### src/rtl/fifo_rd_packer_pkg.sv
// Shared definitions for the FIFO read-side packer: controller states and
// the width of the transferred-word counter.
package fifo_rd_packer_pkg;

  localparam int unsigned WORD_CNT_W = 16;

  typedef enum logic [1:0] {
    FILL  = 2'd0,
    HOLD  = 2'd1,
    FLUSH = 2'd2
  } state_t;

endpackage

### src/rtl/fifo_rd_packer_out_slot.sv
// Single output register with valid/ready handshake and a count of
// transferred words. The loader only asserts load when slot_free is high.
module out_slot
  import fifo_rd_packer_pkg::*;
#(
  parameter int unsigned WIDTH = 8,
  parameter int unsigned PACK  = 4
) (
  input  logic                  clk,
  input  logic                  rst_n,
  input  logic                  load,
  input  logic [WIDTH*PACK-1:0] load_data,
  input  logic [PACK-1:0]       load_keep,
  input  logic                  out_ready,
  output logic                  slot_free,
  output logic                  out_valid,
  output logic [WIDTH*PACK-1:0] out_data,
  output logic [PACK-1:0]       out_keep,
  output logic [WORD_CNT_W-1:0] word_cnt
);

  // A draining word frees the slot in the same cycle, so a new load never bubbles.
  assign slot_free = !out_valid || out_ready;

  always_ff @(posedge clk or negedge rst_n) begin
    if (!rst_n) begin
      out_valid <= 1'b0;
      out_data  <= '0;
      out_keep  <= '0;
      word_cnt  <= '0;
    end else begin
      if (out_valid && out_ready) begin
        word_cnt <= word_cnt + 1'b1;
      end
      if (load) begin
        out_valid <= 1'b1;
        out_data  <= load_data;
        out_keep  <= load_keep;
      end else if (out_ready) begin
        out_valid <= 1'b0;
      end
    end
  end

endmodule

### src/rtl/fifo_rd_packer.sv
// Reads bytes from a sync_fifo (one-cycle read latency) and packs PACK of
// them into one output word, lane 0 first; flush emits a partial word.
module fifo_rd_packer
  import fifo_rd_packer_pkg::*;
#(
  parameter int unsigned WIDTH = 8,
  parameter int unsigned PACK  = 4
) (
  input  logic                  clk,
  input  logic                  rst_n,
  input  logic                  rempty,
  output logic                  ren,
  input  logic [WIDTH-1:0]      din,
  input  logic                  flush,
  output logic                  out_valid,
  input  logic                  out_ready,
  output logic [WIDTH*PACK-1:0] out_data,
  output logic [PACK-1:0]       out_keep,
  output logic [WORD_CNT_W-1:0] word_cnt
);

  localparam int unsigned CW = $clog2(PACK + 1);

  state_t                state, state_nxt;
  logic [CW-1:0]         cnt, cnt_land, cnt_nxt;
  logic                  inflight;
  logic                  flush_lat, flush_lat_nxt, flush_req;
  logic                  word_done, slot_free, load;
  logic [WIDTH*PACK-1:0] acc, acc_nxt, load_data;
  logic [PACK-1:0]       load_keep;

  // cnt_land is the lane count once this edge's in-flight byte has landed.
  assign cnt_land  = cnt + CW'(inflight);
  assign flush_req = flush | flush_lat;
  assign word_done = inflight && (cnt == CW'(PACK - 1));

  always_ff @(posedge clk or negedge rst_n) begin
    if (!rst_n) begin
      state     <= FILL;
      cnt       <= '0;
      inflight  <= 1'b0;
      flush_lat <= 1'b0;
      acc       <= '0;
    end else begin
      state     <= state_nxt;
      cnt       <= cnt_nxt;
      inflight  <= ren & ~rempty;
      flush_lat <= flush_lat_nxt;
      acc       <= acc_nxt;
    end
  end

  always_comb begin
    acc_nxt = acc;
    for (int unsigned i = 0; i < PACK; i++) begin
      if (inflight && (cnt == CW'(i))) acc_nxt[i*WIDTH +: WIDTH] = din;
    end
  end

  always_comb begin
    state_nxt     = state;
    cnt_nxt       = cnt_land;
    flush_lat_nxt = flush_lat;
    load          = 1'b0;
    unique case (state)
      FILL: begin
        // A flush coinciding with the last lane is satisfied by that full word.
        if (word_done) begin
          flush_lat_nxt = 1'b0;
          if (slot_free) begin
            load    = 1'b1;
            cnt_nxt = '0;
          end else begin
            state_nxt = HOLD;
          end
        end else if (flush_req) begin
          flush_lat_nxt = 1'b0;
          if (cnt_land != '0) state_nxt = FLUSH;
        end
      end
      HOLD, FLUSH: begin
        flush_lat_nxt = flush_lat | flush;
        if (slot_free) begin
          load      = 1'b1;
          cnt_nxt   = '0;
          state_nxt = FILL;
        end
      end
      default: state_nxt = FILL;
    endcase
  end

  always_comb begin
    // rst_n gates ren directly so it drops with reset, not at the next edge.
    ren = rst_n && (state == FILL) && !rempty && (cnt_land < CW'(PACK))
          && !(flush_req && (cnt_land != '0));
    load_keep = '0;
    load_data = '0;
    for (int unsigned i = 0; i < PACK; i++) begin
      load_keep[i] = (CW'(i) < cnt_land);
      if (load_keep[i]) load_data[i*WIDTH +: WIDTH] = acc_nxt[i*WIDTH +: WIDTH];
    end
  end

  out_slot #(
    .WIDTH (WIDTH),
    .PACK  (PACK)
  ) u_out_slot (
    .clk       (clk),
    .rst_n     (rst_n),
    .load      (load),
    .load_data (load_data),
    .load_keep (load_keep),
    .out_ready (out_ready),
    .slot_free (slot_free),
    .out_valid (out_valid),
    .out_data  (out_data),
    .out_keep  (out_keep),
    .word_cnt  (word_cnt)
  );

endmodule
### config.mk
export PLATFORM = asap7
export DESIGN_NAME = fifo_rd_packer
export DESIGN_NICKNAME = d
export VERILOG_FILES = /design/src/rtl/fifo_rd_packer_pkg.sv /design/src/rtl/fifo_rd_packer_out_slot.sv /design/src/rtl/fifo_rd_packer.sv
export SDC_FILE = /design/constraint.sdc
export NUM_CORES = 1
export LEC_CHECK = 0
export ABC_CLOCK_PERIOD_IN_PS = 600
export BUFFER_PORTS_ARGS = -buffer_cell BUFx4_ASAP7_75t_R
export CAP_MARGIN = 20
export CORE_MARGIN = 1.2
export CORE_UTILIZATION = 40
export CORNER = BC
export DETAILED_ROUTE_END_ITERATION = 10
export HOLD_SLACK_MARGIN = 12.0
export PLACE_DENSITY = 0.7
export SYNTH_ARGS = -nofsm -noshare
export SYNTH_HDL_FRONTEND = slang
export SYNTH_HIERARCHICAL = 1
export SYNTH_MINIMUM_KEEP_SIZE = 0
export SYNTH_SLANG_ARGS = --single-unit
### constraint.sdc
# times in ps, capacitances in fF
create_clock -name clk -period 600 [get_ports clk]
set_input_delay 60 -clock clk [delete_from_list [all_inputs] [get_ports clk]]
set_output_delay 60 -clock clk [all_outputs]
set_load 2 [all_outputs]
# --- Yosys cells after proc, flatten, opt, wreduce, memory -nomap -nowiden ---
# Cells that the tools add are included.
totals:
  regBits: 92
  inputBits: 13
  output_inout_bits: 54
op_classes:
  addsub: 2
  n_lt_le_gt_ge: 5
  n_eq_ne: 9
  n_mux: 25
  bitwise_logic: 3
  reduce_logical: 22
ops:
  columns: ["cell", "n"]
  rows:
  - ["two-way mux 8 bit", 8]
  - ["adder 16 x 1 -> 16 bit, second input constant", 1]
  - ["logical AND 1 bit", 10]
  - ["two-way mux 2 bit", 5]
  - ["!= test 3 bit, second input constant", 3]
  - ["== test 3 x 2 -> 1 bit, second input constant", 2]
  - ["less-than comparator 1 x 3 -> 1 bit, first input constant", 2]
  - ["less-than comparator 2 x 3 -> 1 bit, first input constant", 2]
  - ["two-way mux 1 bit", 6]
  - ["two-way mux 3 bit", 2]
  - ["one-hot mux 3 bit (2 select lines)", 1]
  - ["one-hot mux 1 bit (2 select lines)", 2]
  - ["one-hot mux 2 bit (2 select lines)", 1]
  - ["AND reduction 4 bit", 1]
  - ["nonzero test 2 bit", 2]
  - ["adder 3 x 1 -> 3 bit", 1]
  - ["== test 3 x 1 -> 1 bit, second input constant", 1]
  - ["logical NOT 1 bit", 3]
  - ["logical NOT 3 bit", 1]
  - ["less-than comparator 3 bit, second input constant", 1]
  - ["nonzero test 3 bit", 1]
  - ["== test 2 x 1 -> 1 bit, second input constant", 1]
  - ["== test 2 bit, second input constant", 1]
  - ["logical NOT 2 bit", 1]
  - ["7 further kinds", 7]

# --- Longest topological paths before layout ---
# Gate-level depths: netlist of the first run.
logic_depth:
  depth_word: 6
  ltp_mapped: 8
  mapped_depth_nobuf: 6

# --- Cells and area by module ---
# The synthesis of the first run kept the hierarchy.
modules_own_cells:
  columns: ["mod", "n_inst", "cells_each", "area_each_um2", "seq_area_each_um2"]
  rows:
  - ["out_slot", 1, 227, 34.205, 20.091]
  - ["fifo_rd_packer", 1, 229, 33.476, 14.784]

# --- Worst setup path before layout of the first run ---
# Ideal clock, no wire load.
synth_path:
  path_type: "input port to flip-flop"
  from: "in out_ready"
  to: "reg u_out_slot.out_data[11]"
  setup_time_ps: 14.8
  arrival_ps: 201.1
  required_ps: 585.2
  setup_slack_ps: 384.1
  cell_stages: 8
  path_cell_list: "OR2x2 INVx1 AO21x1 NOR2x1 BUFx2 INVx1 BUFx2 AO21x1"
synth_via:
  elab_chain_len: 4
synth_rtl:
  columns: ["element", "line_no", "text"]
  rows:
  - ["start: declaration", "fifo_rd_packer.sv:16", "input logic out_ready,"]
  - ["logical OR 1 bit *", "fifo_rd_packer_out_slot.sv:23", "assign slot_free = !out_valid || out_ready;"]
  - ["two-way mux 1 bit *", "fifo_rd_packer.sv:70, fifo_rd_packer.sv:83", null]
  - ["two-way mux 1 bit", "fifo_rd_packer.sv:68", "if (word_done) begin"]
  - ["one-hot mux 1 bit (2 select lines) *", "fifo_rd_packer.sv:65", "unique case (state)"]
  - ["net load", "fifo_rd_packer.sv:28", "logic word_done, slot_free, load;"]
  - ["end signal: assignment", "fifo_rd_packer_out_slot.sv:37", "out_data <= load_data;"]
  - ["end: declaration", "fifo_rd_packer_out_slot.sv:17", "output logic [WIDTH*PACK-1:0] out_data,"]
# Mark *: on every way through the listed nets, which the timed path passes. The rest lies on a longest branch.
# A chain may end at the register's enable or synchronous reset.

# --- Worst setup path after layout of the first run ---
layout_path:
  from: "reg inflight"
  to: "reg u_out_slot.out_data[28]"
layout_via:
  elab_chain_len: 3
  word_cells_on_any_way: 7
  cone_classes: "1 x add/sub; 1 x order compare; 4 x mux; 1 x reduce/logical"
layout_rtl:
  columns: ["element", "line_no", "text"]
  rows:
  - ["start: declaration", "fifo_rd_packer.sv:26", "logic inflight;"]
  - ["start signal: assignment", "fifo_rd_packer.sv:47", "inflight <= ren & ~rempty;"]
  - ["logical AND 1 bit", "fifo_rd_packer.sv:35", "assign word_done = inflight && (cnt == CW'(PACK - 1));"]
  - ["two-way mux 1 bit", "fifo_rd_packer.sv:68", null]
  - ["one-hot mux 1 bit (2 select lines)", "fifo_rd_packer.sv:65", null]
  - ["net load", "fifo_rd_packer.sv:28", null]
# The timed path passes the listed nets, and every way through them passes these cells.

==> reports/qor.txt, run 1 <==
Post-synth top cells: INVx1, DFFASRHQNx1, AO21x1
Num CTS Buffers: 9
Rows: 47
Wl on M2: 532 um
Vias in the first global route: 4123
Worst setup path category: reg -> reg
RR Endpoint: u_out_slot/out_data[28]
Congestion Overflow GR: 0
Worst-path cell chain: NOR3x2 > AOI21x1 > NOR2x1 > INVx1 > BUFx3 > AO21x1
Gate count of the mapped netlist: 456
Worst-Skew Late Latency: 49 ps
VDD IR max: 2180 uV
Max clock buf depth: 2
Worst hold-check path type: in -> async
Gpl congestion: 0.536
Area delta synth->final: 19.0%
Top-area cell type share of the netlist area: 0.515
Leak Pwr: 0.0395 uW
CP max FO: 37
Post-synthesis area per instance: 0.148 um2
Post-DP HPWL: 956 um
Share of cells above drive strength 1: 0.354
R2r startpoint: inflight
Sequential-to-total area share from yosys stat: 0.515
Worst Tran Pin Value: 168 ps
Via count: 4621
Routed WL per cell: 1.91 um
# fillers: 821
Req. time, crit path: 636 ps
H-tree Lvls: 3
Setup violators final: 0
M4 wire length: 117 um
Total wire length: 1330 um
Yosys warns: 33
Detailed-route DRC error count: 0
Setup Fix Bufs, Post-CTS: 0
Pin count of the biggest net entering global routing: 50
Prevailing post-synth register cell: DFFASRHQNx1
Fmax: 2490 MHz
Initial Utilization: 0.412
Slowest-stage cell, CP: DFFASRHQNx1
Reg2reg path depth: 6
Setup TNS: 0 ps
IO Port Bufs: 66
CP bufs+invs: 2
Clock Skew: 3.16 ps
Startpoint types: register
Synthesized cell area: 67.7 um2
Most common cell in the netlist: INVx1
Reg clk slew, reported paths: 21 ps
DIE AREA: 237 um2
Power Dens Cells: 11900 mW/mm2
RSZ-0062 raised after global routing: no
GRT Util Overall: 0.0688
Hold Buf Count CTS: 0
# clock sinks: 92
Worst setup EP type: register
Final period util: 0.670
Routed Antenna Nets: 0
Fin. max-slew vios: 0
Synth top area cells: DFFASRHQNx1, INVx1, OA21x2, AO21x1, AND2x2
Min Tclk post-route: 402 ps
Status: complete, no violations
Wire length on M3: 651 um
First-pass GRT wire length: 2150 um
Yosys reg bits: 92
CTS tree: built
Core area: 164 um2
Post_cts resized: 0
Drt initial violations: 223
Max_cap viols: 0
Crit path largest cell delay: 109 ps
Hold Vio Cnt, Final: 0
Final #Nets: 611
Die X: 15.4 um
Die height: 15.4 um
Hold slack: 22.3 ps
CP top delay family: buffers and inverters
Reg-to-reg setup timing slack: 198 ps
Relative slew slack: 0.474
FFs w/ async S/R, synth: 1.00
Synth area leader: DFFASRHQNx1
Drt pass-1 iters: 4
Vias per cell: 6.64
CTS root buffer: BUFx4
I/O pin cnt: 67
CP arrival: 438 ps
ANT cells: 0
Yosys cell types: 36
==> registers in the layout, indices dropped and copies added, names as in the netlist <==
name / flops
inflight: 1
u_out_slot/word_cnt: 16
u_out_slot/out_keep: 4
cnt: 3
u_out_slot/out_valid: 1
u_out_slot/out_data: 32
acc: 32
flush_lat: 1
state: 2
==> per-stage QoR <==
step / util / total power [uW] / cells / setup slack (ps) / instance area [um2]
2_1_floorplan: - / 713 / 546 / 384 / 71.6
3_3_place_gp: 0.477 / 787 / 681 / 216 / 78.4
3_5_place_dp: 0.477 / 794 / 681 / 205 / 78.4
4_1_cts: 0.490 / 957 / 696 / 203 / 80.5
5_1_grt: 0.490 / 987 / 696 / 178 / 80.5
6_report: 0.490 / 955 / 696 / 198 / 80.5
==> report_power, final <==
group          switching [uW]  internal, uW  total [uW]
combinational             196           219         415
sequential               54.3           319         373
clock                    77.5          89.5         167
total                     328           627         955
==> how the worst max path moves through the flow <==
stage,from,end,slack [ps],cells after the start
5_1_grt,inflight,u_out_slot/out_data[28],178,6
6_report,inflight,u_out_slot/out_data[28],198,6
2_1_floorplan,out_ready,u_out_slot/out_data[11],384,8
3_5_place_dp,inflight,u_out_slot/out_data[24],205,6
3_3_place_gp,inflight,u_out_slot/out_data[31],216,6
4_1_cts,inflight,u_out_slot/out_data[30],203,6
==> kinds of logic after synthesis <==
kind of cell,count (synthesis),synth area share
flops,92,0.515
xor+xnor,16,0.0396
buf+inv,123,0.106
other cells,2,0.00129
compound gates,118,0.181
simple gates,105,0.157
==> metal layers <==
metal | vias to the layer above | share of wire | GRT usage
M3 | 308 | 0.49 | 0.134
M6 | 0 | 0 | 0
M2 | 2578 | 0.40 | 0.165
M4 | 35 | 0.088 | 0.0224
M1 | 1700 | - | -
M5 | 0 | 0.019 | 0.0147
M7 | - | 0 | 0
==> layout by cell type (no fill, tap or decap) <==
cell	n
INVx5	1
AO32x1	1
XOR2x2	1
XNOR2x2	7
AO21x1	40
OR2x2	5
OR3x4	3
TIEHIx1	92
NAND2x1	3
NOR2x1	3
OR5x1	27
AND4x1	2
OR4x2	2
OA211x2	26
OR3x2	2
AO33x2	1
OR3x1	10
INVx4	2
AND4x2	2
AND3x1	1
BUFx12	4
AO22x1	7
OAI21x1	2
INVx2	1
BUFx4	75
AOI211x1	1
BUFx8	1
INVx1	93
XNOR2x1	8
DFFASRHQNx1	92
BUFx3	2
NOR3x2	1
AND2x4	1
OR4x1	4
AOI21x1	3
AND2x2	39
OA21x2	37
==> cell type report <==
cell class | instances | area, um2 | share of cell area
sequential | 92 | 34.9 | 0.433
multi-input combinational | 239 | 25.5 | 0.317
timing repair buffer | 68 | 6.91 | 0.0858
inverter | 96 | 4.30 | 0.0534
tie | 92 | 4.02 | 0.0500
tap | 94 | 2.74 | 0.0340
clock buffer | 14 | 2.03 | 0.0252
clock inverter | 1 | 0.102 | 0.00127
==> worst register-to-register path: cells and delay by family (launching register included) <==
kind,cells,stage delay [ps]
DFF,1,109
buffers and inverters,2,122
and+or+nand+nor,2,109
AOI/OAI and AO/OA,2,49
No activity file was read; power rests on OpenSTA's default activity.
==> inputs of run 2 (changes only) <==
--- a/config.mk
+++ b/config.mk
@@ -5,7 +5,7 @@
 export SDC_FILE = /design/constraint.sdc
 export NUM_CORES = 1
 export LEC_CHECK = 0
-export ABC_CLOCK_PERIOD_IN_PS = 600
+export ABC_CLOCK_PERIOD_IN_PS = 340
 export BUFFER_PORTS_ARGS = -buffer_cell BUFx4_ASAP7_75t_R
 export CAP_MARGIN = 20
 export CORE_MARGIN = 1.2
@@ -13,7 +13,7 @@
 export CORNER = BC
 export DETAILED_ROUTE_END_ITERATION = 10
 export HOLD_SLACK_MARGIN = 12.0
-export PLACE_DENSITY = 0.7
+export PLACE_DENSITY = 0.73
 export SYNTH_ARGS = -nofsm -noshare
 export SYNTH_HDL_FRONTEND = slang
 export SYNTH_HIERARCHICAL = 1
==> constraint.sdc (replaced) <==
# times in ps, capacitances in fF
create_clock -name clk -period 340 [get_ports clk]
set_input_delay 34 -clock clk [delete_from_list [all_inputs] [get_ports clk]]
set_output_delay 34 -clock clk [all_outputs]
set_load 2 [all_outputs]
==> reports/qor.txt, run 2 (synthesized netlist as in run 1, its figures left out) <==
Status: complete, no violations
Drt initial violations: 147
Setup violators final: 0
Rows: 47
IO Port Bufs: 66
# fillers: 806
Via count: 4542
Largest registers: acc (32), u_out_slot/out_data (32), u_out_slot/word_cnt (16)
Setup TNS: 0 ps
Routed WL per cell: 1.83 um
Routed Antenna Nets: 0
Max_cap viols: 0
Crit path largest cell delay: 73 ps
DIE AREA: 237 um2
CTS root buffer: BUFx4
Reg-to-reg setup timing slack: 78 ps
Hold Vio Cnt, Final: 0
Drt pass-1 iters: 3
Share of cells above drive strength 1: 0.365
Worst setup path category: reg -> out
Hold Crit Depth: 3
Core area: 164 um2
Fin. max-slew vios: 0
Gpl congestion: 0.555
Num CTS Buffers: 9
Startpoint types: register
Commonest non-fill, non-tap cell in the layout: INVx1
Clock Skew: 3.91 ps
I/O pin cnt: 67
First-pass GRT wire length: 2090 um
Pin count of the biggest net entering global routing: 76
Max clock buf depth: 2
RR Endpoint: u_out_slot/out_data[25]
H-tree Lvls: 3
Final core utilization: 0.495
GRT Util Overall: 0.0667
Min Tclk post-route: 301 ps
R2r startpoint: inflight
Total wire length: 1290 um
CP arrival: 267 ps
Slowest-stage cell, CP: DFFASRHQNx1
Worst setup EP type: primary output
Reg2reg path depth: 6
Req. time, crit path: 306 ps
Relative slew slack: 0.702
Post-DP HPWL: 954 um
Hold Startpoint: din[5]
Initial Utilization: 0.412
Worst-path cell chain: INVx2 > AOI21x1 > AOI211x1 > BUFx4
Non-Filler Instances: 707
Fmax: 3320 MHz
Worst-Skew Late Latency: 49 ps
Detailed-route DRC error count: 0
Vias in the first global route: 4130
Vias per cell: 6.42
RSZ-0062 raised after global routing: no
Die X: 15.4 um
Worst hold-check path type: in -> reg
Dpl cells: 685
Power Dens Cells: 20400 mW/mm2
Area delta synth->final: 20.2%
Hold EP: acc[29]
VDD IR max: 4060 uV
Final period util: 0.885
CP max FO: 35
Die height: 15.4 um
Congestion Overflow GR: 0
Reg clk slew, reported paths: 21 ps
Leak Pwr: 0.0401 uW
Pwr Total: 1660 uW
CTS tree: built
Most frequent cells in the layout: INVx1, DFFASRHQNx1, TIEHIx1, BUFx4, AO21x1
ANT cells: 0
# clock sinks: 92
Final #Nets: 621
Worst Tran Pin Value: 95.5 ps
## run 2: layout make-up
type	instances	area [um2]	share of cell area
flip-flops and latches	92	34.9	0.429
clock inverters	2	0.175	0.00215
inverters	96	4.30	0.0529
well taps	94	2.74	0.0337
tie cells	92	4.02	0.0495
repair buffers	78	7.95	0.0977
clock buffers	14	1.75	0.0215
multi-input cells	239	25.5	0.314
## run 2: critical path: cells and delay by family, from the launching register on
| kind | cells | cell delay, ps |
|---|---|---|
| buffers and inverters | 2 | 78 |
| AOI/OAI and AO/OA | 2 | 63 |
| DFF | 1 | 73 |
## run 2: worst max-delay path by stage
| stage | cells after the start | startpoint | slack [ps] | endpoint |
|---|---|---|---|---|
| after floorplan | 7 | inflight | 134 | u_out_slot/out_data[11] |
| after global placement | 6 | inflight | 91 | u_out_slot/out_data[25] |
| after detailed placement | 6 | inflight | 86 | u_out_slot/out_data[25] |
| after CTS | 4 | cnt[2] | 43 | ren |
| after global routing | 4 | cnt[2] | 29 | ren |
| final | 4 | cnt[2] | 39 | ren |
## run 2: report_power, final
part	leakage (uW)	internal (uW)	switching (uW)
Sequential	0.0102	562	72.1
Combinational	0.0284	393	368
Clock	0.00154	130	136
## run 2: per-stage QoR
step                      instance area [um2]  setup WS, ps  hold WS [ps]
after floorplan                          71.6           134          17.1
after global placement                   78.7          90.8          42.2
after detailed placement                 78.7          86.2          42.0
after CTS                                80.9          43.0          12.5
after global routing                     81.3          28.6          12.9
final                                    81.3          39.1          16.3
## run 2: layer usage
| metal | part of all wire | global-route usage | vias up | routed length, um |
|---|---|---|---|---|
| M2 | 0.39 | 0.159 | 2531 | 508 |
| M4 | 0.092 | 0.0198 | 41 | 119 |
| M3 | 0.49 | 0.131 | 252 | 639 |
| M1 | - | - | 1718 | - |
| M6 | 0 | 0 | 0 | 0 |
| M7 | 0 | 0 | - | 0 |
| M5 | 0.019 | 0.0154 | 0 | 25 |
## run 2: what timing repair did
action / in CTS / in global routing
setup buffers: 0 / 0
gates resized for setup: 0 / 0
endpoints found under the hold margin: 19 / 1
hold buffers: 4 / 1
==> inputs of run 3 (changes only) <==
--- a/config.mk
+++ b/config.mk
@@ -5,7 +5,6 @@
 export SDC_FILE = /design/constraint.sdc
 export NUM_CORES = 1
 export LEC_CHECK = 0
-export ABC_CLOCK_PERIOD_IN_PS = 340
 export BUFFER_PORTS_ARGS = -buffer_cell BUFx4_ASAP7_75t_R
 export CAP_MARGIN = 20
 export CORE_MARGIN = 1.2
@@ -13,7 +12,9 @@
 export CORNER = BC
 export DETAILED_ROUTE_END_ITERATION = 10
 export HOLD_SLACK_MARGIN = 12.0
+export MAX_ROUTING_LAYER = M5
 export PLACE_DENSITY = 0.73
+export SKIP_LAST_GASP = 1
 export SYNTH_ARGS = -nofsm -noshare
 export SYNTH_HDL_FRONTEND = slang
 export SYNTH_HIERARCHICAL = 1
==> reports/qor.txt, run 3 (synthesized netlist as in run 1, its figures left out) <==
Status: complete, no violations
Vias in the first global route: 4206
Total wire length: 1310 um
Worst Tran Pin Value: 96.8 ps
Routed WL per cell: 1.86 um
Drt pass-1 iters: 4
Relative slew slack: 0.697
GRT Util Overall: 0.0882
Die X: 15.4 um
Cell internal pwr: 1090 uW
Fin worst setup slack: 41.4 ps
Congestion Overflow GR: 0
I/O pin cnt: 67
Wl on M2: 517 um
Detailed-route DRC error count: 0
VDD IR max: 4630 uV
Initial Utilization: 0.412
Leak Pwr: 0.0402 uW
Drt initial violations: 223
Final period util: 0.878
Pin count of the biggest net entering global routing: 76
Gpl congestion: 0.615
M4 wire length: 108 um
Hold Vio Cnt, Final: 0
Largest registers: acc (32), u_out_slot/out_data (32), u_out_slot/word_cnt (16)
Clock power share: 0.163
Most frequent cells in the layout: INVx1, DFFASRHQNx1, TIEHIx1, BUFx4, AO21x1
CP bufs+invs: 2
# clock sinks: 92
Wire length on M3: 654 um
CTS tree: built
Gate power share: 0.457
CP top delay family: buffers and inverters
Grt M4 use: 0.0222
Sw frac: 0.346
Grt M2 use: 0.157
Most used routing layer: M2
Pwr Total: 1670 uW
Hold slack: 15.6 ps
Req. time, crit path: 306 ps
IO Port Bufs: 66
Setup TNS: 0 ps
Non-Filler Instances: 707
Setup WS pre-CTS: 82.7 ps
ANT cells: 0
Crit path largest cell delay: 73 ps
Max_cap viols: 0
Worst hold-check path type: in -> reg
Flop pwr share: 0.380
Power Dens Cells: 20500 mW/mm2
Max clock buf depth: 2
Min Tclk post-route: 299 ps
M3 usage: 0.134
CTS root buffer: BUFx4
Area delta synth->final: 20.3%
Fmax: 3350 MHz
Worst-path cell chain: INVx2 > AOI21x1 > AOI211x1 > BUFx4
Startpoint types: register
Worst-Skew Late Latency: 50 ps
Worst setup path category: reg -> out
Slowest-stage cell, CP: DFFASRHQNx1
Routed Antenna Nets: 0
Setup Fix Bufs, Post-CTS: 0
Worst setup EP type: primary output
Final #Nets: 621
CP arrival: 265 ps
Commonest non-fill, non-tap cell in the layout: INVx1
Fin. max-slew vios: 0
RSZ-0062 raised after global routing: no
P_sw: 577 uW
H-tree Lvls: 3
CP max FO: 35
Reg clk slew, reported paths: 21 ps
Vias per cell: 6.50
Core area: 164 um2
Num CTS Buffers: 9
First-pass GRT wire length: 2110 um
Die height: 15.4 um
Rows: 47
Post-DP HPWL: 957 um
Share of cells above drive strength 1: 0.365
Dpl cells: 685
Via count: 4598
Setup violators final: 0
DIE AREA: 237 um2
Clock Skew: 3.79 ps
## run 3: repair_timing
action,CTS,global route
endpoints found under the hold margin,19,1
gates resized for setup,0,0
hold buffers,4,1
## run 3: path summary, 6_finish.rpt
check                                   startpoint                      end  slack, ps  cells past startpoint
max                                         cnt[2]                      ren         41                      4
min                                         din[5]                  acc[29]         16                      3
max reg2reg                               inflight  u_out_slot/out_data[25]         79                      6
min reg2reg                u_out_slot/word_cnt[15]  u_out_slot/word_cnt[15]         42                      2
max in group asynchronous                    rst_n                  acc[15]        256                      4
min in group asynchronous                    rst_n   u_out_slot/word_cnt[5]         19                      3
## run 3: stage by stage
stage,utilization,cell area (um2)
6_report,0.495,81.4
5_1_grt,0.495,81.4
4_1_cts,0.492,81.0
3_5_place_dp,0.479,78.7
3_3_place_gp,0.479,78.7
2_1_floorplan,-,71.6
## run 3: worst register-to-register path, stage by stage (launching register included)
cell and delay (ps):
DFFASRHQNx1 83, NOR3x2 32, AOI21x1 19, NOR2x1 13, INVx1 37, BUFx3 40, AO21x1 23
## run 3: area by class of cell
cell class / instances / area [um2]
clock buffers: 14 / 1.81
clock inverters: 2 / 0.160
fillers: 874 / 83.1
inverters: 96 / 4.30
multi-input cells: 239 / 25.5
flip-flops and latches: 92 / 34.9
well taps: 94 / 2.74
tie cells: 92 / 4.02
repair buffers: 78 / 7.95
## run 3: layer usage
layer  share of wire  up-vias
M7                 0        -
M6                 0        0
M5             0.024        0
M4             0.082       40
M3              0.50      245
M2              0.39     2592
M1                 -     1721
## run 3: power groups by stage
stage	combinational (uW)	sequential, uW	clock [uW]
global placement	753	644	0
finish	763	634	272
floorplan	628	631	0
detailed placement	761	646	0
global route	800	640	287
CTS	766	634	275
